### config.mk
export PLATFORM = ihp-sg13g2
export DESIGN_NAME = tdm_demux4
export DESIGN_NICKNAME = d
export VERILOG_FILES = /design/src/rtl/tdm_pkg.sv /design/src/rtl/tdm_demux4.sv
export SDC_FILE = /design/constraint.sdc
export NUM_CORES = 1
export LEC_CHECK = 0
export ABC_AREA = 1
export BUFFER_PORTS_ARGS = -buffer_cell sg13g2_buf_4
export CORE_AREA = 20 20 83 86
export CTS_CLUSTER_DIAMETER = 100
export DETAILED_ROUTE_END_ITERATION = 6
export DIE_AREA = 0 0 103 106
export GPL_ROUTABILITY_DRIVEN = 0
export PLACE_DENSITY = 0.44
export RECOVER_POWER = 100
export SLEW_MARGIN = 30
export SYNTH_ARGS = -nofsm -noshare
export SYNTH_HDL_FRONTEND = slang
export SYNTH_SLANG_ARGS = --single-unit
### constraint.sdc
create_clock -name clk -period 0.8 [get_ports clk]
set_input_delay 0.04 -clock clk [delete_from_list [all_inputs] [get_ports clk]]
set_output_delay 0.04 -clock clk [all_outputs]
set_load 0.01 [all_outputs]
### src/rtl/tdm_pkg.sv
// Shared TDM definitions: channel count, slot numbering and receiver FSM states.
// Imported by both ends of the link so slot 0..3 mean the same channel everywhere.
package tdm_pkg;

  localparam int N_CH   = 4;
  localparam int SLOT_W = 2;

  typedef logic [SLOT_W-1:0] slot_t;

  localparam slot_t FIRST_SLOT = slot_t'(0);
  localparam slot_t LAST_SLOT  = slot_t'(N_CH - 1);

  typedef enum logic {
    TDM_IDLE,
    TDM_RUN
  } tdm_state_t;

  // Slot numbering wraps naturally at N_CH because SLOT_W is exactly log2(N_CH).
  function automatic slot_t slot_inc(input slot_t s);
    return s + slot_t'(1);
  endfunction

endpackage

### src/rtl/tdm_demux4.sv
// Four-slot TDM demultiplexer: steers serial samples into slots 0..3 and publishes
// each completed frame on a registered word with a one-cycle strobe.
module tdm_demux4
  import tdm_pkg::*;
#(
  parameter int WIDTH = 1
) (
  input  logic                  clk,
  input  logic                  rst_n,
  input  logic [WIDTH-1:0]      din,
  input  logic                  din_valid,
  input  logic                  frame_start,
  output logic [N_CH*WIDTH-1:0] y,
  output logic                  frame_valid,
  output logic [SLOT_W-1:0]     slot,
  output logic                  locked,
  output logic                  sync_err
);

  tdm_state_t                   state_q, state_d;
  slot_t                        slot_q, slot_d;
  logic [N_CH-2:0][WIDTH-1:0]   shadow_q, shadow_d;
  logic [N_CH*WIDTH-1:0]        y_q, y_d;
  logic                         frame_valid_q, frame_valid_d;
  logic                         sync_err_q, sync_err_d;

  always_comb begin
    state_d       = state_q;
    slot_d        = slot_q;
    shadow_d      = shadow_q;
    y_d           = y_q;
    frame_valid_d = 1'b0;
    sync_err_d    = 1'b0;

    case (state_q)
      TDM_IDLE: begin
        // Unaligned samples before the first frame marker are dropped silently.
        if (din_valid && frame_start) begin
          shadow_d[0] = din;
          slot_d      = slot_inc(FIRST_SLOT);
          state_d     = TDM_RUN;
        end
      end

      TDM_RUN: begin
        if (din_valid) begin
          if (frame_start) begin
            // A marker always restarts the frame; stale slots 1..2 get overwritten
            // before they can be published, so they need no clearing.
            shadow_d[0] = din;
            slot_d      = slot_inc(FIRST_SLOT);
            sync_err_d  = (slot_q != FIRST_SLOT);
          end else if (slot_q == LAST_SLOT) begin
            y_d           = {din, shadow_q};
            frame_valid_d = 1'b1;
            slot_d        = FIRST_SLOT;
          end else begin
            case (slot_q)
              2'd0:    shadow_d[0] = din;
              2'd1:    shadow_d[1] = din;
              default: shadow_d[2] = din;
            endcase
            slot_d = slot_inc(slot_q);
          end
        end
      end

      default: state_d = TDM_IDLE;
    endcase
  end

  always_ff @(posedge clk or negedge rst_n) begin
    if (!rst_n) begin
      state_q       <= TDM_IDLE;
      slot_q        <= FIRST_SLOT;
      shadow_q      <= '0;
      y_q           <= '0;
      frame_valid_q <= 1'b0;
      sync_err_q    <= 1'b0;
    end else begin
      state_q       <= state_d;
      slot_q        <= slot_d;
      shadow_q      <= shadow_d;
      y_q           <= y_d;
      frame_valid_q <= frame_valid_d;
      sync_err_q    <= sync_err_d;
    end
  end

  assign y           = y_q;
  assign frame_valid = frame_valid_q;
  assign slot        = slot_q;
  assign locked      = (state_q == TDM_RUN);
  assign sync_err    = sync_err_q;

endmodule

==> impl_metrics.ini, run 1 <==
[clock_network]
numCtsBuffers = 3
cts-htree-levels = 1
cts-hold-fix-buffers = 0
clkSinkCount = 12
clock_latency_ns = 0.17
cts.reportedPaths.clkPinSlew_ns = 0.07
clock_tree.buffer_depth = 2
clk_root_buffer_cell = sg13g2_buf_2
clock_tree_from_tritoncts = built

[logic_synthesis]
synth_common_cells = sg13g2_nand2_1, sg13g2_dfrbpq_1, sg13g2_nand3_1, sg13g2_inv_1, sg13g2_nor2_1
synth_compound_gate_area_share_pct = 1.88
yosys.area_share.xor_xnor_pct = 0
yosysTopAreaCell = sg13g2_dfrbpq_1
post_synthesis_sequential_area_ratio_pct = 60.9
synthFlopType = sg13g2_dfrbpq_1
yosys.area.top_type_share_pct = 60.9
synth_simple_gate_area_share_pct = 33.8
syn-cell-area_um2 = 965
syn_avg_cell_area_um2 = 15.8
synth.ff_latch_count = 12
synthCells = 61
synth_comb_area_leader = simple AND/OR/NAND/NOR gates
ys_top_cells_by_area = sg13g2_dfrbpq_1, sg13g2_nand2_1, sg13g2_nand3_1, sg13g2_inv_1, sg13g2_nand2_2
post_synth_mux_area_share_pct = 0
yosys_warnings = 1
yosys.cell_types.count = 11
syn_nets = 66
synth.most_common_cell = sg13g2_nand2_1

[die]
die_outline_area_mm2 = 0.0109
fp.dieH_um = 106
std_cell_rows = 16
initial_utilization_pct = 25.6
well_tap_count = 0
standard_cell_core_area_mm2 = 0.00377
pin_count = 14
dieWidth_um = 103

[detailed_routing]
vias = 444
drt_first_pass_iters = 2
avgRoutedWirePerCell_um = 19.7
routedLengthmetal2_um = 898
routed-wl-metal4_um = 5
metal3RoutedLength_um = 788
ant_nets = 0
drc_violation_total_after_the_first_tritonroute_iteration = 17
routed_wirelength_mm = 1.69
drcViolationCount = 0
vias_per_cell = 5.16

[flow_run]
drv.max_cap_violation_count = 0

[setup_path]
critPathCaptureType = register
crit_chain = nand2_2 -> nor2_2 -> buf_2 -> nand3_1 -> nand2_1
critPathMaxStageDelay_ns = 0.21
worstSetupStartpointType = register
worst-endpoint-arrival_ns = 0.81
worstPathRequired_ns = 0.86
timing.critical_path.slowest_stage_cell = sg13g2_dfrbpq_2
criticalPathCategory = register to register
critical_path_peak_fanout = 7

[sta]
worst_clock_skew_ns = 0.00115
unrepaired_setup_endpoints_after_global_routing = yes
setup_tns_ns = 0
fmax_ghz = 1.33
fin_ws_ns = 0.0501
min_cycle_time_layout_ns = 0.750
hold-worst-slack_ns = 0.0474
tightest_slew_ns = 0.204
fanout_violations = 0
post-route-period-util_pct = 93.7
finalHoldViolCount = 0
slew_viol_final = 0
finalSetupViolCount = 0
timing.slew.headroom_pct = 91.9

[place]
dp_worst_setup_slack_ns = 0.0371
post-place-cells = 79
place_hpwl_mm = 1.36
io_buffers = 13

[final_layout]
fin_cells = 86
utilization_pct = 33.1
num-nets-final = 93
num_antenna_cells = 0
area.growth.synth_to_final_pct = 29.3
post_route_cells_drive_above_1_share_pct = 26.7

[outcome]
run_status = finished, final reports clean

[grt]
grt_overflow = 0
grt_antenna_before_repair = 0
track_usage_pct = 2.43
first_global_vias = 494
grt_first_pass_wirelength_mm = 2.78
largest_net_degree_at_the_start_of_global_routing = 8

[pwr]
power.density_cell_area_mw_per_mm2 = 1380
max-vdd-ir-drop_v = 0.00636
cellLeakagePower_nw = 161

[hold_path]
min_path_type = input port to register
worst paths after layout:
kind,cells past startpoint,endpoint,slack [ns],startpoint
max,5,y[0],0.05,locked
min,3,shadow_q[2],0.05,din
max in group asynchronous,2,frame_valid,0.37,rst_n
min in group asynchronous,1,locked,0.20,rst_n
min reg2reg,2,shadow_q[2],0.30,shadow_q[2]
max reg2reg,5,y[0],0.05,locked
per-layer routing:
metal   vias up  global-route usage (%)  share of wire [%]
Metal1      251                       -                  -
Metal2      191                    5.98                 53
Metal4        0                       0               0.30
Metal5        -                       0                  0
Metal3        2                    4.02                 47
cells in the final DEF, fill, tap and decap left out:
master	Yosys	layout
sg13g2_nand2_1	25	25
sg13g2_buf_4	0	12
sg13g2_dfrbpq_1	12	10
sg13g2_nand3_1	8	8
sg13g2_buf_1	0	8
sg13g2_inv_1	6	5
sg13g2_buf_2	0	5
sg13g2_nor2_1	3	3
sg13g2_nand2_2	2	2
sg13g2_dfrbpq_2	0	2
sg13g2_nor2_2	1	1
sg13g2_inv_2	0	1
sg13g2_nor3_1	1	1
sg13g2_a21oi_1	1	1
sg13g2_nand2b_1	1	1
sg13g2_o21ai_1	1	1
critical path, delay by kind of cell, from the launching register on:
family                 cells  cell delay, ns
and+or+nand+nor            4            0.31
DFF                        1            0.21
buffers and inverters      1            0.12
power breakdown:
group / total [mW] / switching (mW) / internal (mW)
Sequential: 1.14 / 0.0691 / 1.07
Combinational: 0.395 / 0.184 / 0.211
Clock: 0.195 / 0.119 / 0.0752
Total: 1.73 / 0.373 / 1.35
stage by stage:
step	total power [mW]	area [um2]
floorplan	1.31	965
global placement	1.55	1190
detailed placement	1.55	1190
CTS	1.74	1220
global route	1.82	1250
finish	1.73	1250
sequential cells by signal, indices dropped and copies added (netlist names):
name / cells
y: 4
shadow_q: 3
slot: 2
frame_valid: 1
locked: 1
sync_err: 1
cell type report:
| cell class | count | area (um2) |
|---|---|---|
| Fill cell | 266 | 2530 |
| Sequential cell | 12 | 591 |
| Multi-Input combinational cell | 43 | 345 |
| Timing Repair Buffer | 22 | 250 |
| Inverter | 6 | 34.5 |
| Clock buffer | 3 | 27.2 |
cells by family (layout without fill, tap and decap cells):
kind of cell	after synthesis	in the layout
compound gates	2	2
buf+inv	6	31
flops	12	12
simple gates	41	41
timing repair:
item                       CTS  global route
resized for setup            0             5
setup buffers                0             4
setup endpoints to repair    0             7
Power figures use the tool's default switching activity.
==> run 2, diff against run 1 <==
- PLACE_DENSITY: 0.44 -> 0.42
- clock period: 0.8 -> 0.92 ns (I/O delays scaled with it)
==> run 2 against run 1 <==
Sequential share of layout area rose by 3.6 points. Routed wire length fell by 1.0%. Non-clock buffer count fell by 7. Clock power fell by 13%. Core utilization fell by 2.5 points. Power fell by 17%. Hold slack improved by 0.014 ns. Global-route usage rose by 0.087 points. Flip-flop and latch count did not move. Critical path type unchanged. Critical endpoint is now y[2]. Largest cell class unchanged. Highest routed layer unchanged.
==> impl_metrics.ini, run 2 (synthesis gave the netlist of run 1 again) <==
[final_layout]
num-nets-final = 86
final_cell_area_mm2 = 0.00115
post_route_cells_drive_above_1_share_pct = 12.7
num_antenna_cells = 0
area_of_the_multi_input_gates_um2 = 345
area.growth.synth_to_final_pct = 19.5
most_frequent_standard_cell_in_the_layout_excluding_fill_and_tap_cells = sg13g2_nand2_1
largest_register_ff_count = 4
utilization_pct = 30.6
most-common-layout-cells = sg13g2_nand2_1, sg13g2_dfrbpq_1, sg13g2_nand3_1, sg13g2_buf_1, sg13g2_inv_1
sequential_cell_area_um2 = 588
fin_cells = 79
fillers = 262

[setup_path]
worstSetupStartpointType = register
worst-endpoint-arrival_ns = 0.85
r2r-end = y[2]
worst_r2r_path_depth = 5
worstPathRequired_ns = 0.97
critical_path_peak_fanout = 8
criticalPathCategory = register to register
reg2reg_from = locked
critPathCaptureType = register
r2r_slack_ns = 0.12

[sta]
slew_viol_final = 0
fmax_ghz = 1.25
worst_clock_skew_ns = 0.00742
min_cycle_time_layout_ns = 0.798
hold-worst-slack_ns = 0.0613
fanout_violations = 0
fin_ws_ns = 0.122
post-route-period-util_pct = 86.7
finalSetupViolCount = 0
tightest_slew_ns = 0.191
setup_tns_ns = 0
finalHoldViolCount = 0
timing.slew.headroom_pct = 92.4
unrepaired_setup_endpoints_after_global_routing = no

[grt]
grt_antenna_before_repair = 0
grt_overflow = 0
track_usage_pct = 2.51
first_global_vias = 478
largest_net_degree_at_the_start_of_global_routing = 9
grt_first_pass_wirelength_mm = 2.88

[detailed_routing]
drc_violation_total_after_the_first_tritonroute_iteration = 16
ant_nets = 0
drcViolationCount = 0
vias = 436
routed_wirelength_mm = 1.68
vias_per_cell = 5.52
avgRoutedWirePerCell_um = 21.2
drt_first_pass_iters = 2

[die]
standard_cell_core_area_mm2 = 0.00377
well_tap_count = 0
dieWidth_um = 103
pin_count = 14
die_outline_area_mm2 = 0.0109
initial_utilization_pct = 25.6
std_cell_rows = 16
fp.dieH_um = 106

[hold_path]
min_path_type = input port to register
hold-path-endpoint = shadow_q[0]
hold_path_depth = 3
hold_path.startpoint = din

[clock_network]
numCtsBuffers = 3
cts_setup_buffers = 0
cts.reportedPaths.clkPinSlew_ns = 0.07
clk_root_buffer_cell = sg13g2_buf_2
clkSinkCount = 12
clock_latency_ns = 0.17
clock_tree.buffer_depth = 2
clock_tree_from_tritoncts = built
cts-htree-levels = 1

[place]
io_buffers = 13
dp_worst_setup_slack_ns = 0.0911
post-place-cells = 76
dpl_cell_area_mm2 = 0.00117
place_hpwl_mm = 1.29

[pwr]
max-vdd-ir-drop_v = 0.0175
cellLeakagePower_nw = 167
power.density_cell_area_mw_per_mm2 = 1250
total_power_mw = 1.44

[flow_run]
drv.max_cap_violation_count = 0

[outcome]
run_status = finished, final reports clean
==> run 2: changes by cell type in the layout (fill, tap and decap cells not counted), sizes merged <==
cell	change
dlygate4sd2	+4
buf	-11
==> run 2: report_power, final <==
| part | switching [mW] | internal, mW | total, mW |
|---|---|---|---|
| logic | 0.160 | 0.135 | 0.295 |
| registers | 0.0530 | 0.923 | 0.976 |
| clock network | 0.104 | 0.0654 | 0.169 |
| total | 0.317 | 1.12 | 1.44 |
==> run 2: worst max path at each step <==
stage               slack (ns)   start          end  cells after the start
finish                    0.12  locked         y[2]                      5
global route              0.04  locked         y[2]                      5
CTS                       0.06  locked         y[2]                      5
detailed placement        0.09  locked         y[2]                      5
global placement          0.14  locked  shadow_q[2]                      6
floorplan                 0.20  locked         y[0]                      5
==> run 2: repair_timing <==
item                                    CTS  global route
hold buffers                              0             0
gates resized for setup                   0             1
hold endpoints to repair                  0             0
endpoints found under the setup margin    0             5
==> run 2: final cells by class <==
| cell class | count | area share, % |
|---|---|---|
| multi-input combinational | 43 | 29.9 |
| clock buffer | 3 | 2.36 |
| inverter | 6 | 2.83 |
| timing repair buffer | 15 | 14.0 |
| sequential | 12 | 50.9 |
==> run 2: critical path, stage by stage, from the launching register on <==
cell and delay (ns):
sg13g2_dfrbpq_1 0.22, sg13g2_nand2_2 0.08, sg13g2_nor2_2 0.10, sg13g2_buf_2 0.14
sg13g2_nand3_1 0.09, sg13g2_nand2_1 0.05
==> run 2: per-layer routing <==
layer   wire [um]  up-vias  track usage, %
Metal4          5        0               0
Metal2        775      198            5.56
Metal1          -      236               -
Metal5          0        -               0
Metal3        895        2            4.61
==> run 3, diff against run 2 <==
- ABC_AREA: 1 -> default
- PLACE_DENSITY: 0.42 -> 0.41
==> run 3 against run 2 <==
Area after synthesis shrank 4.5%. Clock-buffer cell count unchanged. Largest power group unchanged. Cell count shrank 22%. Sequential share of layout area decreased by 0.16 points. Power decreased by 4.1%. Via count fell by 18%. Design area rose by 0.31%. Synthesized cell count decreased by 34%. Hold slack lost 0.00086 ns. Flip-flop and latch count unchanged. Worst setup slack got worse by 0.053 ns. Critical path depth fell by 1.
==> impl_metrics.ini, run 3 <==
[detailed_routing]
drcViolationCount = 0
vias_per_cell = 5.74
drc_violation_total_after_the_first_tritonroute_iteration = 37
drt_first_pass_iters = 4
ant_nets = 0
vias = 356
avgRoutedWirePerCell_um = 26.0
routed_wirelength_mm = 1.61

[grt]
largest_net_degree_at_the_start_of_global_routing = 9
track_usage_pct = 2.21
grt_antenna_before_repair = 0
first_global_vias = 392
grt_overflow = 0
grt_first_pass_wirelength_mm = 2.46

[setup_path]
r2r_slack_ns = 0.07
worstPathRequired_ns = 0.98
worst_r2r_path_depth = 4
critical_path_peak_fanout = 3
r2r-end = y[0]
critPathCaptureType = register
worst-endpoint-arrival_ns = 0.91
setup.worst_path.end = y[0]
reg2reg_from = slot[0]
worstSetupStartpointType = register
startpoint = slot[0]
criticalPathCategory = register to register

[sta]
worst_clock_skew_ns = 0.00132
setup_tns_ns = 0
slew_viol_final = 0
min_cycle_time_layout_ns = 0.851
post-route-period-util_pct = 92.5
unrepaired_setup_endpoints_after_global_routing = no
fanout_violations = 0
finalHoldViolCount = 0
fmax_ghz = 1.18
tightest_slew_ns = 0.208
timing.slew.headroom_pct = 91.7
fin_ws_ns = 0.0691
finalSetupViolCount = 0

[pwr]
cellLeakagePower_nw = 167
seq_power_share_pct = 67.8
switchingPower_mw = 0.252
share_comb_of_total_power_pct = 20.1
power_report.internal_total_mw = 1.13
power_switching_share_pct = 18.2
share_clk_of_total_power_pct = 12.1
power.density_cell_area_mw_per_mm2 = 1190
max-vdd-ir-drop_v = 0.00521

[logic_synthesis]
synth.ff_latch_count = 12
synth.most_common_cell = sg13g2_dfrbpq_1
yosys_warnings = 1
syn_nets = 45
synthFlopType = sg13g2_dfrbpq_1
synthCells = 40
yosysTopAreaCell = sg13g2_dfrbpq_1
yosys.cell_types.count = 14
post_synthesis_sequential_area_ratio_pct = 63.8
ys_top_cells_by_area = sg13g2_dfrbpq_1, sg13g2_mux2_1, sg13g2_o21ai_1, sg13g2_nand2_1, sg13g2_nor4_1
syn-cell-area_um2 = 922
yosys.area.top_type_share_pct = 63.8
syn_avg_cell_area_um2 = 23.0
synth_common_cells = sg13g2_dfrbpq_1, sg13g2_mux2_1, sg13g2_inv_1, sg13g2_nand2_1, sg13g2_o21ai_1

[clock_network]
clkSinkCount = 12
clock_latency_ns = 0.16
clock_tree_from_tritoncts = built
clk_root_buffer_cell = sg13g2_buf_2
cts_setup_buffers = 0
cts_resized = 0
cts-hold-fix-buffers = 0
cts-htree-levels = 1
clock_tree.buffer_depth = 2
numCtsBuffers = 3
cts.reportedPaths.clkPinSlew_ns = 0.07

[die]
initial_utilization_pct = 24.4
standard_cell_core_area_mm2 = 0.00377
well_tap_count = 0
dieWidth_um = 103
die_outline_area_mm2 = 0.0109
pin_count = 14
std_cell_rows = 16
fp.dieH_um = 106

[place]
dp_worst_setup_slack_ns = 0.0772
place_hpwl_mm = 1.31
post-place-cells = 59
io_buffers = 13

[final_layout]
fillers = 259
most-common-layout-cells = sg13g2_dfrbpq_1, sg13g2_buf_1, sg13g2_mux2_1, sg13g2_dlygate4sd2_1, sg13g2_inv_1
most_frequent_standard_cell_in_the_layout_excluding_fill_and_tap_cells = sg13g2_dfrbpq_1
area.growth.synth_to_final_pct = 25.6
fin_cells = 62
largest_register_ff_count = 4
num_antenna_cells = 0
post_route_cells_drive_above_1_share_pct = 12.9
num-nets-final = 69

[outcome]
run_status = finished, final reports clean

[hold_path]
hold_path.startpoint = frame_start
min_path_type = input port to register

[flow_run]
drv.max_cap_violation_count = 0
run 3: cell types whose count changed in the layout (fill, tap and decap cells not counted), moves of 2 or more:
cell and delta:
sg13g2_buf_1 +2, sg13g2_nand3_1 -7, sg13g2_mux2_1 +8, sg13g2_dlygate4sd2_1 +2, sg13g2_o21ai_1 +2, sg13g2_inv_1 -2
sg13g2_nand2_1 -22, sg13g2_nor4_1 +2, sg13g2_nor2_1 -3
run 3: layer usage:
layer | GRT usage, % | wire length (um)
Metal3 | 3.88 | 797
Metal5 | 0 | 0
Metal4 | 0 | 6
Metal2 | 5.10 | 808
run 3: power by group through the flow:
stage               clock [mW]  sequential, mW  combinational [mW]
finish                   0.167           0.937               0.278
global route             0.194           0.948               0.310
CTS                      0.179           0.947               0.313
detailed placement           0           0.962               0.311
global placement             0           0.962               0.314
floorplan                    0           0.973               0.113
run 3: layout make-up:
type / instances / area, um2 / area share (%)
inverters: 4 / 21.8 / 1.88
repair buffers: 19 / 210 / 18.2
flip-flops and latches: 12 / 588 / 50.8
clock buffers: 3 / 27.2 / 2.35
multi-input cells: 24 / 310 / 26.8
run 3: cells by family (layout without fill, tap and decap cells):
kind of cell / Yosys count / in the layout / share of synthesized area (%)
buf+inv: 4 / 26 / 2.56
simple gates: 12 / 12 / 13.8
flops: 12 / 12 / 63.8
compound gates: 4 / 4 / 4.13
mux: 8 / 8 / 15.7
run 3: worst min-delay path by stage:
stage                     endpoint  slack (ns)  depth (start not counted)
after floorplan            slot[1]        0.13                          1
after CTS                  slot[1]        0.06                          2
after global routing      sync_err        0.05                          2
after global placement     slot[1]        0.24                          2
after detailed placement   slot[1]        0.24                          2
final                      slot[1]        0.06                          2
run 3: critical path, cell delays in order (launching register included):
cell	delay, ns
sg13g2_dfrbpq_1	0.21
sg13g2_inv_1	0.08
sg13g2_nor4_2	0.15
sg13g2_buf_1	0.14
sg13g2_mux2_1	0.17
run 3: stage by stage:
| step | hold WS (ns) | util (%) | area (um2) | total power [mW] |
|---|---|---|---|---|
| after floorplan | 0.127 | - | 922 | 1.09 |
| after CTS | 0.0563 | 31.3 | 1180 | 1.44 |
| after global placement | 0.236 | 30.6 | 1150 | 1.28 |
| final | 0.0605 | 30.7 | 1160 | 1.38 |
| after detailed placement | 0.240 | 30.6 | 1150 | 1.27 |
| after global routing | 0.0529 | 30.7 | 1160 | 1.45 |
